File: config.mk
export PLATFORM = ihp-sg13g2
export DESIGN_NAME = led_scheduler_flat
export DESIGN_NICKNAME = d
export VERILOG_FILES = /design/src/rtl/led_pkg.sv /design/src/rtl/led_scheduler_if.sv /design/src/rtl/led_ms_tick.sv /design/src/rtl/led_scheduler.sv /design/src/flat_wrapper.sv
export SDC_FILE = /design/constraint.sdc
export NUM_CORES = 1
export LEC_CHECK = 0
export BUFFER_PORTS_ARGS = -buffer_cell sg13g2_buf_2
export CELL_PAD_IN_SITES_DETAIL_PLACEMENT = 1
export CELL_PAD_IN_SITES_GLOBAL_PLACEMENT = 2
export CORE_MARGIN = 20
export CORE_UTILIZATION = 42
export CTS_CLUSTER_DIAMETER = 100
export DETAILED_ROUTE_END_ITERATION = 7
export PLACE_DENSITY = 0.91
export SLEW_MARGIN = 5
export SYNTH_ARGS = -nofsm -noshare
export SYNTH_HDL_FRONTEND = slang
export SYNTH_HIERARCHICAL = 1
export SYNTH_SLANG_ARGS = --single-unit
File: constraint.sdc
create_clock -name clk -period 2.4 [get_ports clk]
set_clock_uncertainty 0.15 [all_clocks]
set_input_delay 0.48 -clock clk [delete_from_list [all_inputs] [get_ports clk]]
set_output_delay 0.48 -clock clk [all_outputs]
set_load 0.1 [all_outputs]
File: src/rtl/led_pkg.sv
// led_pkg: owner/state encodings and default timing for the LED scheduler
package led_pkg;
    localparam logic [1:0] OWN_HB  = 2'd0;
    localparam logic [1:0] OWN_ACT = 2'd1;
    localparam logic [1:0] OWN_ERR = 2'd2;

    localparam logic [2:0] IDLE      = 3'd0;
    localparam logic [2:0] FLASH_ON  = 3'd1;
    localparam logic [2:0] FLASH_OFF = 3'd2;
    localparam logic [2:0] CODE_ON   = 3'd3;
    localparam logic [2:0] CODE_OFF  = 3'd4;
    localparam logic [2:0] GAP       = 3'd5;

    localparam int DEF_MS_DIV      = 50000;
    localparam int DEF_HB_HALF_MS  = 500;
    localparam int DEF_FLASH_MS    = 50;
    localparam int DEF_CODE_ON_MS  = 200;
    localparam int DEF_CODE_OFF_MS = 200;
    localparam int DEF_CODE_GAP_MS = 1000;

    function automatic logic [1:0] state_owner(input logic [2:0] s);
        return (s == IDLE) ? OWN_HB : (s == FLASH_ON || s == FLASH_OFF) ? OWN_ACT : OWN_ERR;
    endfunction
endpackage

File: src/rtl/led_scheduler_if.sv
// led_scheduler_if: request/status bundle between core logic and the LED scheduler
interface led_scheduler_if;
    logic       act_req;
    logic       err_valid;
    logic [3:0] err_code;
    logic       led;
    logic [1:0] owner;
    logic       err_ack;

    modport master (output act_req, err_valid, err_code, input led, owner, err_ack);
    modport slave (input act_req, err_valid, err_code, output led, owner, err_ack);
endinterface

File: src/rtl/led_ms_tick.sv
// led_ms_tick: free-running prescaler, one-cycle tick every MS_DIV clocks
module led_ms_tick #(
    parameter int MS_DIV = 50000
) (
    input  logic clk,
    input  logic rst,
    output logic tick
);
    localparam int W = (MS_DIV > 1) ? $clog2(MS_DIV) : 1;
    localparam logic [W-1:0] LAST = W'(MS_DIV - 1);

    logic [W-1:0] cnt_q, cnt_d;

    always_comb begin
        tick  = cnt_q == LAST;
        cnt_d = tick ? '0 : cnt_q + W'(1);
    end

    always_ff @(posedge clk) begin
        if (rst) cnt_q <= '0;
        else cnt_q <= cnt_d;
    end
endmodule

File: src/rtl/led_scheduler.sv
// led_scheduler: shares the status LED between heartbeat, activity flash and error blink code
// (priority error > activity > heartbeat); all phase timing counts millisecond ticks.
module led_scheduler
    import led_pkg::*;
#(
    parameter int MS_DIV      = DEF_MS_DIV,
    parameter int HB_HALF_MS  = DEF_HB_HALF_MS,
    parameter int FLASH_MS    = DEF_FLASH_MS,
    parameter int CODE_ON_MS  = DEF_CODE_ON_MS,
    parameter int CODE_OFF_MS = DEF_CODE_OFF_MS,
    parameter int CODE_GAP_MS = DEF_CODE_GAP_MS
) (
    input logic            clk,
    input logic            rst,
    led_scheduler_if.slave bus
);
    localparam logic [9:0] HB_LAST    = 10'(HB_HALF_MS - 1);
    localparam logic [9:0] FLASH_LAST = 10'(FLASH_MS - 1);
    localparam logic [9:0] ON_LAST    = 10'(CODE_ON_MS - 1);
    localparam logic [9:0] OFF_LAST   = 10'(CODE_OFF_MS - 1);
    localparam logic [9:0] GAP_LAST   = 10'(CODE_GAP_MS - 1);

    logic       tick, hb_end, ph_end, err_start;
    logic [9:0] ph_last;
    logic [9:0] hb_cnt_q, hb_cnt_d, ph_q, ph_d;
    logic [3:0] rem_q, rem_d;
    logic [2:0] state_q, state_d;
    logic [1:0] owner_q, owner_d;
    logic       hb_led_q, hb_led_d, pend_q, pend_d, led_q, led_d, err_ack_q, err_ack_d;

    led_ms_tick #(.MS_DIV(MS_DIV)) u_tick (.clk(clk), .rst(rst), .tick(tick));

    always_comb begin
        hb_end   = tick && hb_cnt_q == HB_LAST;
        hb_cnt_d = hb_end ? '0 : tick ? hb_cnt_q + 10'd1 : hb_cnt_q;
        hb_led_d = hb_led_q ^ hb_end;
    end

    always_comb begin
        ph_last   = (state_q == FLASH_ON || state_q == FLASH_OFF) ? FLASH_LAST :
                    (state_q == CODE_ON) ? ON_LAST : (state_q == CODE_OFF) ? OFF_LAST : GAP_LAST;
        ph_end    = tick && ph_q == ph_last;
        err_start = bus.err_valid && bus.err_code != 4'd0;
        state_d   = state_q;
        rem_d     = rem_q;
        err_ack_d = 1'b0;
        // Requests accumulate only where a later flash can still honour them
        pend_d    = (state_q == IDLE || state_q == FLASH_OFF) ? pend_q | bus.act_req : pend_q;
        if (err_start && (state_q == IDLE || state_q == FLASH_ON || state_q == FLASH_OFF)) begin
            state_d = CODE_ON;
            rem_d   = bus.err_code;
            pend_d  = 1'b0;
        end else begin
            case (state_q)
                IDLE: begin
                    state_d = pend_q ? FLASH_ON : IDLE;
                    pend_d  = pend_q ? 1'b0 : pend_d;
                end
                FLASH_ON:  state_d = ph_end ? FLASH_OFF : FLASH_ON;
                FLASH_OFF: if (ph_end) begin
                    state_d = pend_q ? FLASH_ON : IDLE;
                    pend_d  = pend_q ? 1'b0 : bus.act_req;
                end
                CODE_ON: if (ph_end) begin
                    state_d = CODE_OFF;
                    rem_d   = rem_q - 4'd1;
                end
                CODE_OFF:  state_d = ph_end ? ((rem_q != 4'd0) ? CODE_ON : GAP) : CODE_OFF;
                GAP: if (ph_end) begin
                    state_d   = IDLE;
                    err_ack_d = 1'b1;
                end
                default:   state_d = IDLE;
            endcase
        end
        // Every transition changes state, so a state change restarts the phase timer
        ph_d    = (state_d != state_q || state_q == IDLE) ? '0 : tick ? ph_q + 10'd1 : ph_q;
        owner_d = state_owner(state_q);
        led_d   = (state_q == IDLE) ? hb_led_q : (state_q == FLASH_ON || state_q == CODE_ON);
    end

    always_ff @(posedge clk) begin
        if (rst) begin
            state_q   <= IDLE;
            ph_q      <= '0;
            rem_q     <= '0;
            pend_q    <= 1'b0;
            hb_cnt_q  <= '0;
            hb_led_q  <= 1'b1;
            led_q     <= 1'b1;
            owner_q   <= OWN_HB;
            err_ack_q <= 1'b0;
        end else begin
            state_q   <= state_d;
            ph_q      <= ph_d;
            rem_q     <= rem_d;
            pend_q    <= pend_d;
            hb_cnt_q  <= hb_cnt_d;
            hb_led_q  <= hb_led_d;
            led_q     <= led_d;
            owner_q   <= owner_d;
            err_ack_q <= err_ack_d;
        end
    end

    assign bus.led     = led_q;
    assign bus.owner   = owner_q;
    assign bus.err_ack = err_ack_q;
endmodule

File: src/flat_wrapper.sv
// flat-port wrapper written by rule: the top's interface ports become plain ports
module led_scheduler_flat import led_pkg::*;
#(
    parameter int MS_DIV      = DEF_MS_DIV,
    parameter int HB_HALF_MS  = DEF_HB_HALF_MS,
    parameter int FLASH_MS    = DEF_FLASH_MS,
    parameter int CODE_ON_MS  = DEF_CODE_ON_MS,
    parameter int CODE_OFF_MS = DEF_CODE_OFF_MS,
    parameter int CODE_GAP_MS = DEF_CODE_GAP_MS
)
  (clk, rst, bus_act_req, bus_err_valid, bus_err_code, bus_led, bus_owner, bus_err_ack);
  led_scheduler_if bus_i ();
  input logic clk;
  input logic rst;
  input wire logic [$bits(bus_i.act_req)-1:0] bus_act_req;
  input wire logic [$bits(bus_i.err_valid)-1:0] bus_err_valid;
  input wire logic [$bits(bus_i.err_code)-1:0] bus_err_code;
  output wire logic [$bits(bus_i.led)-1:0] bus_led;
  output wire logic [$bits(bus_i.owner)-1:0] bus_owner;
  output wire logic [$bits(bus_i.err_ack)-1:0] bus_err_ack;
  assign bus_i.act_req = bus_act_req;
  assign bus_i.err_valid = bus_err_valid;
  assign bus_i.err_code = bus_err_code;
  assign bus_led = bus_i.led;
  assign bus_owner = bus_i.owner;
  assign bus_err_ack = bus_i.err_ack;
  led_scheduler #(.MS_DIV(MS_DIV), .HB_HALF_MS(HB_HALF_MS), .FLASH_MS(FLASH_MS), .CODE_ON_MS(CODE_ON_MS), .CODE_OFF_MS(CODE_OFF_MS), .CODE_GAP_MS(CODE_GAP_MS)) u_core (.clk(clk), .rst(rst), .bus(bus_i));
endmodule
==> results.yml, run 1 <==
worst_setup_path:
  ff2ff_path_depth: 9
  critPathCaptureType: "flop"
  path_class: "flop to flop"
  cp_common_cell: "and2_1"
  rr_startpoint: "u_core/u_tick/cnt_q[8]"
  path_cells: "nand4_1 -> nor4_1 -> and2_1 -> and2_1 -> nor2b_1 -> and2_1 -> nand4_1 -> and2_1 -> a221oi_1"
  worstPathMaxFanout: 6
  crit_required_ps: 2350
  startpoint_type: "flop"
  cpPeakStageDelay_ps: 240
  critPathArrivalTime_ps: 2000
  r2r_slack_ps: 350
  critPathSlowestCell: "dfrbpq_1"
  rr_endpoint: "u_core/rem_q[2]"
power:
  p_sw_uw: 254.3
  p_seq_frac: 0.726
  p_sw_frac: 0.1641
  p_int_uw: 1295
  power.share.clock: 0.212
  total_power_uw: 1550
  power_density_nw_per_um2: 285.8
  combPwrFrac: 0.063
  vdd_drop_max_uv: 3724
  power.leakage_uw: 0.3238
grt:
  grt_use_total: 0.05025
  grt_max_degree: 9
  grt_pass1_vias: 2133
  antenna_found_initial: 0
  grt_pass1_wl_mm: 12.46
  gr-total-overflow: 0
clock_tree:
  clockBufferDepth: 2
  cts_num_sinks: 49
  post_cts_resized: 0
  clkTransAtPathRegs_ps: 50
  cts_tree: "done"
  clkLatencyLatePin_ps: 230
  cts_htree_levels: 3
  cts_root_buffer: "buf_4"
  ctsHoldBuffers: 0
  cts_post_setup_buffers_inserted: 0
  numCtsBuffers: 9
job:
  drv_cap: 0
synthesis:
  netlist_area_um2: 4848
  ys_seq_area_frac: 0.4951
  synth-main-ff-cell: "dfrbpq_1"
  ys_warn_count: 5
  avgSynthCellArea_um2: 16.60
  ys_ff_latch: 49
  synthCells: 292
  synth_cell_types: 28
sta:
  rsz0062_at_grt: "false"
  hold_violations: 0
  relSlewSlack: 0.8476
  drv_slew: 0
  period_needed_ps: 2052
  drv_fanout: 0
  finalSetupViolCount: 0
  clock.fmax_mhz: 487.3
  finalCritPeriodShare: 0.8551
  tightest_slew_ps: 382.1
  final.setup.tns_ps: 0
die:
  die_area_um2: 21740
  tap_cells: 0
  coreArea_um2: 10920
  num_rows: 27
  ios: 12
  start_util: 0.4438
  fp.dieW_um: 147.4
  die_height_um: 147.4
layout:
  nFillCells: 772
  mostFrequentLayoutCells: "nor2_1 (52), dfrbpq_1 (49), tiehi (49)"
  utilization: 0.4964
  multi_input_area_um2: 2239
  drive_above_1_share: 0.06504
  nets: 372
  layout_commonest_cell: "nor2_1"
  instances_no_fill: 369
  regArea_um2: 2400
  n_antenna_cell: 0
  area_growth_pct: 11.86
  design_area_um2: 5423
detailed_routing:
  wl_per_cell_um: 20.25
  drt-total-wl_mm: 7.474
  wl_metal3_mm: 3.098
  postRouteAntennaNets: 0
  dr_wl_metal4_um: 147
  via_count: 2043
  drtIter0Drc: 72
  drtPass1Iterations: 4
  drc: 0
  viasPerCell: 5.537
  drt-metal2-wl_mm: 4.200
placed_design:
  placed_cell_area_um2: 5255
  placedCellCount: 353
  dpl.hpwl_mm: 5.722
  portBuffers: 11
  gp_congestion: 0.4531
hold_path:
  worst_hold_path_type: "flop to flop"
  min_to: "u_core/u_tick/cnt_q[0]"
  whs_path_depth: 1
  worstHoldStart: "u_core/u_tick/cnt_q[0]"
status:
  status: "finished clean"
## area by class of cell
| cell class | instances | share of cell area |
|---|---|---|
| inverter | 12 | 0.01204 |
| multi-input combinational | 219 | 0.4128 |
| timing repair buffer | 24 | 0.03580 |
| tie | 49 | 0.06557 |
| sequential | 49 | 0.4426 |
| clock buffer | 9 | 0.02409 |
| clock inverter | 7 | 0.007026 |
## state kept, by name, summed over array words and instances, names as in the netlist
register             cells
u_core/hb_led_q          1
u_core/bus.led           1
u_core/state_q           3
u_core/u_tick/cnt_q     16
u_core/hb_cnt_q         10
u_core/ph_q             10
u_core/bus.owner         2
u_core/bus.err_ack       1
u_core/pend_q            1
u_core/rem_q             4
## kinds of logic (layout without fill, tap and decap cells)
kind of cell           after synthesis  after routing  synth area share
flip-flops                          49             49            0.4951
AO/OA/AOI/OAI                       29             29           0.05689
AND/OR/NAND/NOR                    145            145            0.2657
buffers and inverters               22             52           0.04004
other                                2             49          0.002994
XOR/XNOR                            39             39            0.1168
multiplexers                         6              6           0.02246
## per-layer routing
metal / part of all wire / track usage
Metal5: 0.0036 / 0
Metal4: 0.020 / 0
Metal3: 0.41 / 0.07394
Metal2: 0.56 / 0.1346
## worst max-delay path, delay by kind of cell (launching register included)
kind / cells / cell delay [ps]
AND/OR/NAND/NOR: 8 / 1420
flip-flops: 1 / 240
AO/OA/AOI/OAI: 1 / 110
## power groups by stage
stage          clock, uW  combinational [uW]  sequential (uW)
2_1_floorplan          0                68.9             1150
3_3_place_gp           0                93.9             1140
3_5_place_dp           0                95.9             1140
4_1_cts              350                96.3             1120
5_1_grt              375                 108             1120
6_report             328                97.0             1120
## cells in the mapped netlist, types with 2 or more instances
| cell | instances | area (um^2) |
|---|---|---|
| a21oi_1 | 13 | 117.9 |
| nand4_1 | 14 | 152.4 |
| buf_1 | 6 | 43.55 |
| and2_1 | 9 | 81.65 |
| tiehi | 2 | 14.52 |
| buf_8 | 3 | 70.76 |
| nor4_2 | 3 | 65.32 |
| a21o_1 | 2 | 25.40 |
| dfrbpq_1 | 49 | 2400 |
| nor4_1 | 9 | 97.98 |
| nor2_1 | 52 | 377.4 |
| nor3_1 | 11 | 99.79 |
| inv_1 | 12 | 65.32 |
| nor2b_1 | 5 | 45.36 |
| nand3_1 | 12 | 108.9 |
| mux2_1 | 6 | 108.9 |
| xor2_1 | 10 | 145.2 |
| o21ai_1 | 13 | 117.9 |
| nand2b_1 | 4 | 36.29 |
| nand2_1 | 19 | 137.9 |
| xnor2_1 | 29 | 420.9 |
| and3_1 | 3 | 38.10 |
## metrics by stage
step                      setup slack, ps  hold WS [ps]
after floorplan                     601.1         127.4
after detailed placement            366.7         154.5
after CTS                           359.6         171.1
after global routing                166.8         183.0
after global placement              454.6         152.3
final                               347.7         168.9
## worst max path at each step
stage | startpoint | end | slack [ps] | cells past startpoint
2_1_floorplan | u_core/u_tick/cnt_q[8] | u_core/rem_q[2] | 600 | 9
3_3_place_gp | u_core/u_tick/cnt_q[8] | u_core/rem_q[2] | 450 | 9
3_5_place_dp | u_core/u_tick/cnt_q[8] | u_core/rem_q[2] | 370 | 9
4_1_cts | u_core/u_tick/cnt_q[8] | u_core/rem_q[2] | 360 | 9
5_1_grt | u_core/u_tick/cnt_q[8] | u_core/hb_cnt_q[8] | 170 | 9
6_report | u_core/u_tick/cnt_q[8] | u_core/rem_q[2] | 350 | 9
(Power assumes the default switching activity.)
==> inputs of run 2 (changes only) <==
CELL_PAD_IN_SITES_DETAIL_PLACEMENT = 0   (was 1)
CELL_PAD_IN_SITES_GLOBAL_PLACEMENT = 1   (was 2)
CORE_UTILIZATION = 51   (was 42)
CTS_BUF_LIST = sg13g2_buf_2 sg13g2_buf_4 sg13g2_buf_8   (was unset)
PLACE_DENSITY = 0.93   (was 0.91)
SLEW_MARGIN = 20   (was 5)
==> results.yml, run 2 (synthesized netlist as in run 1, its figures left out) <==
die:
  coreArea_um2: 9163
  tap_cells: 0
  die_height_um: 137.5
  fp.dieW_um: 137.5
  start_util: 0.5291
  num_rows: 25
  die_area_um2: 18910
  ios: 12
detailed_routing:
  viasPerCell: 5.585
  drtPass1Iterations: 4
  drtIter0Drc: 120
  drt-total-wl_mm: 6.877
  wl_per_cell_um: 18.64
  postRouteAntennaNets: 0
  via_count: 2061
  drc: 0
sta:
  hold_violations: 0
  rsz0062_at_grt: "false"
  period_needed_ps: 2055
  drv_fanout: 0
  drv_slew: 0
  clock.fmax_mhz: 486.7
  final.setup.tns_ps: 0
  tightest_slew_ps: 385.2
  relSlewSlack: 0.8464
  finalSetupViolCount: 0
  finalCritPeriodShare: 0.8561
grt:
  gr-total-overflow: 0
  grt_pass1_vias: 2038
  grt_max_degree: 9
  grt_pass1_wl_mm: 11.51
  antenna_found_initial: 0
  grt_use_total: 0.05214
power:
  power.leakage_uw: 0.2491
  vdd_drop_max_uv: 1820
  power_density_nw_per_um2: 285.2
  total_power_uw: 1547
job:
  drv_cap: 0
layout:
  layout_commonest_cell: "nor2_1"
  n_antenna_cell: 0
  top_register: "u_core/u_tick/cnt_q"
  mostFrequentLayoutCells: "nor2_1 (52), dfrbpq_1 (49), tiehi (49)"
  reg_top3: "u_core/u_tick/cnt_q: 16 flops, u_core/hb_cnt_q: 10 flops, u_core/ph_q: 10 flops"
  drive_above_1_share: 0.06504
  largest_register_ffs: 16
  area_growth_pct: 11.86
  nets: 372
worst_setup_path:
  critPathArrivalTime_ps: 2000
  critPathSlowestCell: "dfrbpq_1"
  critPathCaptureType: "flop"
  cpLargestDelayFamily: "simple AND/OR/NAND/NOR gates"
  startpoint_type: "flop"
  path_cells: "nand4_1 -> nor4_1 -> and2_1 -> and2_1 -> nor2b_1 -> and2_1 -> nand4_1 -> and2_1 -> a221oi_1"
  cp_num_buf_inv: 0
  path_class: "flop to flop"
  worstPathMaxFanout: 6
  cpPeakStageDelay_ps: 250
  crit_required_ps: 2350
  cp_common_cell: "and2_1"
clock_tree:
  cts_post_setup_buffers_inserted: 0
  cts_root_buffer: "buf_4"
  post_cts_resized: 0
  clkTransAtPathRegs_ps: 50
  cts_htree_levels: 3
  clockBufferDepth: 2
  clkLatencyLatePin_ps: 230
  numCtsBuffers: 9
  ctsHoldBuffers: 0
  cts_num_sinks: 49
  cts_tree: "done"
hold_path:
  worst_hold_path_type: "flop to flop"
placed_design:
  gp_congestion: 0.4701
  portBuffers: 11
  dpl.hpwl_mm: 5.204
status:
  status: "finished clean"
## run 2: layout make-up
class	instances	area, um^2
multi-input cells	219	2239
tie cells	49	355.6
fillers	507	3739
clock inverters	7	38.10
repair buffers	24	194.1
clock buffers	9	130.6
flip-flops and latches	49	2400
inverters	12	65.32
## run 2: worst register-to-register path, stage by stage (launching register included)
cell and delay (ps):
dfrbpq_1 250, nand4_1 170, nor4_1 200, and2_1 210
and2_1 140, nor2b_1 180, and2_1 140, nand4_1 220
and2_1 140, a221oi_1 120
## run 2: stage by stage
stage | instances | hold WS (ps) | instance area [um^2] | worst slack [ps] | utilization
after detailed placement | 353 | 162.3 | 5255 | 386.6 | 0.5735
after global routing | 369 | 190.3 | 5423 | 178.4 | 0.5919
after floorplan | 339 | 127.4 | 5189 | 601.1 | -
final | 369 | 176.6 | 5423 | 345.3 | 0.5919
after CTS | 369 | 175.8 | 5423 | 360.3 | 0.5919
after global placement | 353 | 148.0 | 5255 | 468.8 | 0.5735
## run 2: power by group
part / total (uW) / switching, uW / internal [uW]
Clock: 326 / 179 / 147
Combinational: 95.8 / 62.4 / 33.3
Sequential: 1120 / 9.77 / 1110
## run 2: routing by layer
layer	global-route usage	share of wire	wire length (um)
Metal2	0.1491	0.58	4020
Metal3	0.06987	0.40	2739
Metal4	0	0.017	118
Metal5	0	0	0
## run 2: worst paths after layout
check	startpoint	endpoint	slack [ps]	cells past startpoint
min reg2reg	u_core/u_tick/cnt_q[0]	u_core/u_tick/cnt_q[0]	180	1
max reg2reg	u_core/u_tick/cnt_q[8]	u_core/rem_q[2]	350	9
max	u_core/u_tick/cnt_q[8]	u_core/rem_q[2]	350	9
min	u_core/u_tick/cnt_q[0]	u_core/u_tick/cnt_q[0]	180	1
==> inputs of run 3 (changes only) <==
PLACE_DENSITY = 0.92   (was 0.93)
SYNTH_HIERARCHICAL = unset   (was 1)
==> results.yml, run 3 <==
layout:
  multi_input_area_um2: 2328
  area_growth_pct: 10.44
  nets: 372
  largest_register_ffs: 16
  instances_no_fill: 369
  reg_top3: "u_core.u_tick.cnt_q: 16 flops, u_core.hb_cnt_q: 10 flops, u_core.ph_q: 10 flops"
  drive_above_1_share: 0.07046
  top_register: "u_core.u_tick.cnt_q"
  mostFrequentLayoutCells: "dfrbpq_1 (49), tiehi (49), nor2_1 (48)"
  n_antenna_cell: 0
  design_area_um2: 5472
  nFillCells: 503
  regArea_um2: 2400
synthesis:
  yosys.area_share.simple: 0.2885
  synthXorXnorAreaFrac: 0.1084
  netlist_area_um2: 4955
  synthCells: 298
  synth-main-ff-cell: "dfrbpq_1"
  synth_cell_types: 33
  ys_warn_count: 1
  synthMuxAreaShare: 0.007690
  ys_ff_latch: 49
  synth_top_area_frac: 0.4844
  avgSynthCellArea_um2: 16.63
  synth.most_common_cell: "dfrbpq_1"
  ys_top_cells_by_count: "dfrbpq_1 (49), nor2_1 (48), nand2_1 (23)"
  synth-compound-area-share: 0.06516
  synth_comb_area_leader: "simple AND/OR/NAND/NOR gates"
  synth_area_leaders: "dfrbpq_1 (48%), nor2_1 (7.0%), xor2_1 (6.2%), xnor2_1 (4.7%), nand2_1 (3.4%)"
  ys_seq_area_frac: 0.4844
  synth_top_cell_by_area: "dfrbpq_1"
clock_tree:
  cts_htree_levels: 3
  ctsHoldBuffers: 0
  post_cts_resized: 0
  clkLatencyLatePin_ps: 230
  cts_root_buffer: "buf_4"
  cts_num_sinks: 49
  cts_tree: "done"
  cts_post_setup_buffers_inserted: 0
  clockBufferDepth: 2
  clkTransAtPathRegs_ps: 50
  numCtsBuffers: 9
sta:
  finalCritPeriodShare: 0.7969
  relSlewSlack: 0.8403
  drv_fanout: 0
  tightest_slew_ps: 400.5
  fin_ws_ps: 487.5
  hold_violations: 0
  clock.fmax_mhz: 522.9
  finalSetupViolCount: 0
  final.setup.tns_ps: 0
  period_needed_ps: 1913
  drv_slew: 0
  rsz0062_at_grt: "false"
detailed_routing:
  drt-total-wl_mm: 7.074
  drtIter0Drc: 86
  via_count: 2078
  drtPass1Iterations: 4
  wl_per_cell_um: 19.17
  postRouteAntennaNets: 0
  drc: 0
  viasPerCell: 5.631
die:
  tap_cells: 0
  ios: 12
  die_height_um: 138.6
  fp.dieW_um: 138.6
  num_rows: 25
  start_util: 0.5329
  die_area_um2: 19200
  coreArea_um2: 9299
worst_setup_path:
  crit_required_ps: 2370
  path_class: "flop to flop"
  critPathCaptureType: "flop"
  startpoint_type: "flop"
  critPathArrivalTime_ps: 1880
  worstPathMaxFanout: 8
placed_design:
  portBuffers: 11
  gp_congestion: 0.4531
  placedCellCount: 353
  dp_slack_ps: 522.0
  dpl.hpwl_mm: 5.380
  placed_cell_area_um2: 5303
grt:
  metal3_usage: 0.07695
  grt_pass1_vias: 2032
  antenna_found_initial: 0
  metal2_usage: 0.1461
  busiest_layer: "Metal2"
  grt_pass1_wl_mm: 11.72
  grt_max_degree: 9
  grt_use_total: 0.05358
  grtUsagemetal4: 0
  gr-total-overflow: 0
power:
  vdd_drop_max_uv: 2530
  total_power_uw: 1550
  power.leakage_uw: 0.2561
  power_density_nw_per_um2: 283.3
job:
  drv_cap: 0
status:
  status: "finished clean"
hold_path:
  worst_hold_path_type: "flop to flop"
[run 3: final timing paths]
| kind | start | depth (start not counted) | end | slack [ps] |
|---|---|---|---|---|
| setup / recovery | u_core.u_tick.cnt_q[6] | 7 | u_core.ph_q[1] | 490 |
| hold / removal | u_core.hb_cnt_q[0] | 2 | u_core.hb_cnt_q[0] | 190 |
| setup reg to reg | u_core.u_tick.cnt_q[6] | 7 | u_core.ph_q[1] | 490 |
| hold reg to reg | u_core.hb_cnt_q[0] | 2 | u_core.hb_cnt_q[0] | 190 |
[run 3: layout make-up]
cell class	count	share of cell area
sequential	49	0.4387
tie	49	0.06499
inverter	10	0.009947
clock inverter	7	0.006963
multi-input combinational	225	0.4254
timing repair buffer	20	0.03017
clock buffer	9	0.02387
[run 3: worst max-delay path: stages, from the launching register on]
cell	delay, ps
dfrbpq_1	220
nor2b_2	130
nand4_1	280
or4_1	300
a221oi_1	280
nand3b_1	180
buf_1	180
nor2_1	70
[run 3: cell families (layout without fill, tap and decap cells)]
family	Yosys count	in the layout
other cells	1	49
mux	2	2
buf+inv	23	46
compound gates	31	31
flops	49	49
xor+xnor	37	37
simple gates	155	155
[run 3: stage by stage]
| step | hold slack (ps) | utilization |
|---|---|---|
| finish | 187.5 | 0.5885 |
| global route | 203.3 | 0.5885 |
| floorplan | 144.7 | - |
| global placement | 166.4 | 0.5703 |
| detailed placement | 170.7 | 0.5703 |
| CTS | 190.0 | 0.5885 |
[run 3: metal layers]
metal,up-vias,routed length [um],part of all wire
Metal4,0,147,0.021
Metal1,1153,-,-
Metal5,-,0,0
Metal2,897,4087,0.58
Metal3,28,2839,0.40
[run 3: report_power, final]
group | total [uW] | switching, uW | internal (uW)
combinational | 94.8 | 62.6 | 32.2
sequential | 1130 | 10.3 | 1120
clock | 328 | 181 | 147
total | 1550 | 254 | 1300
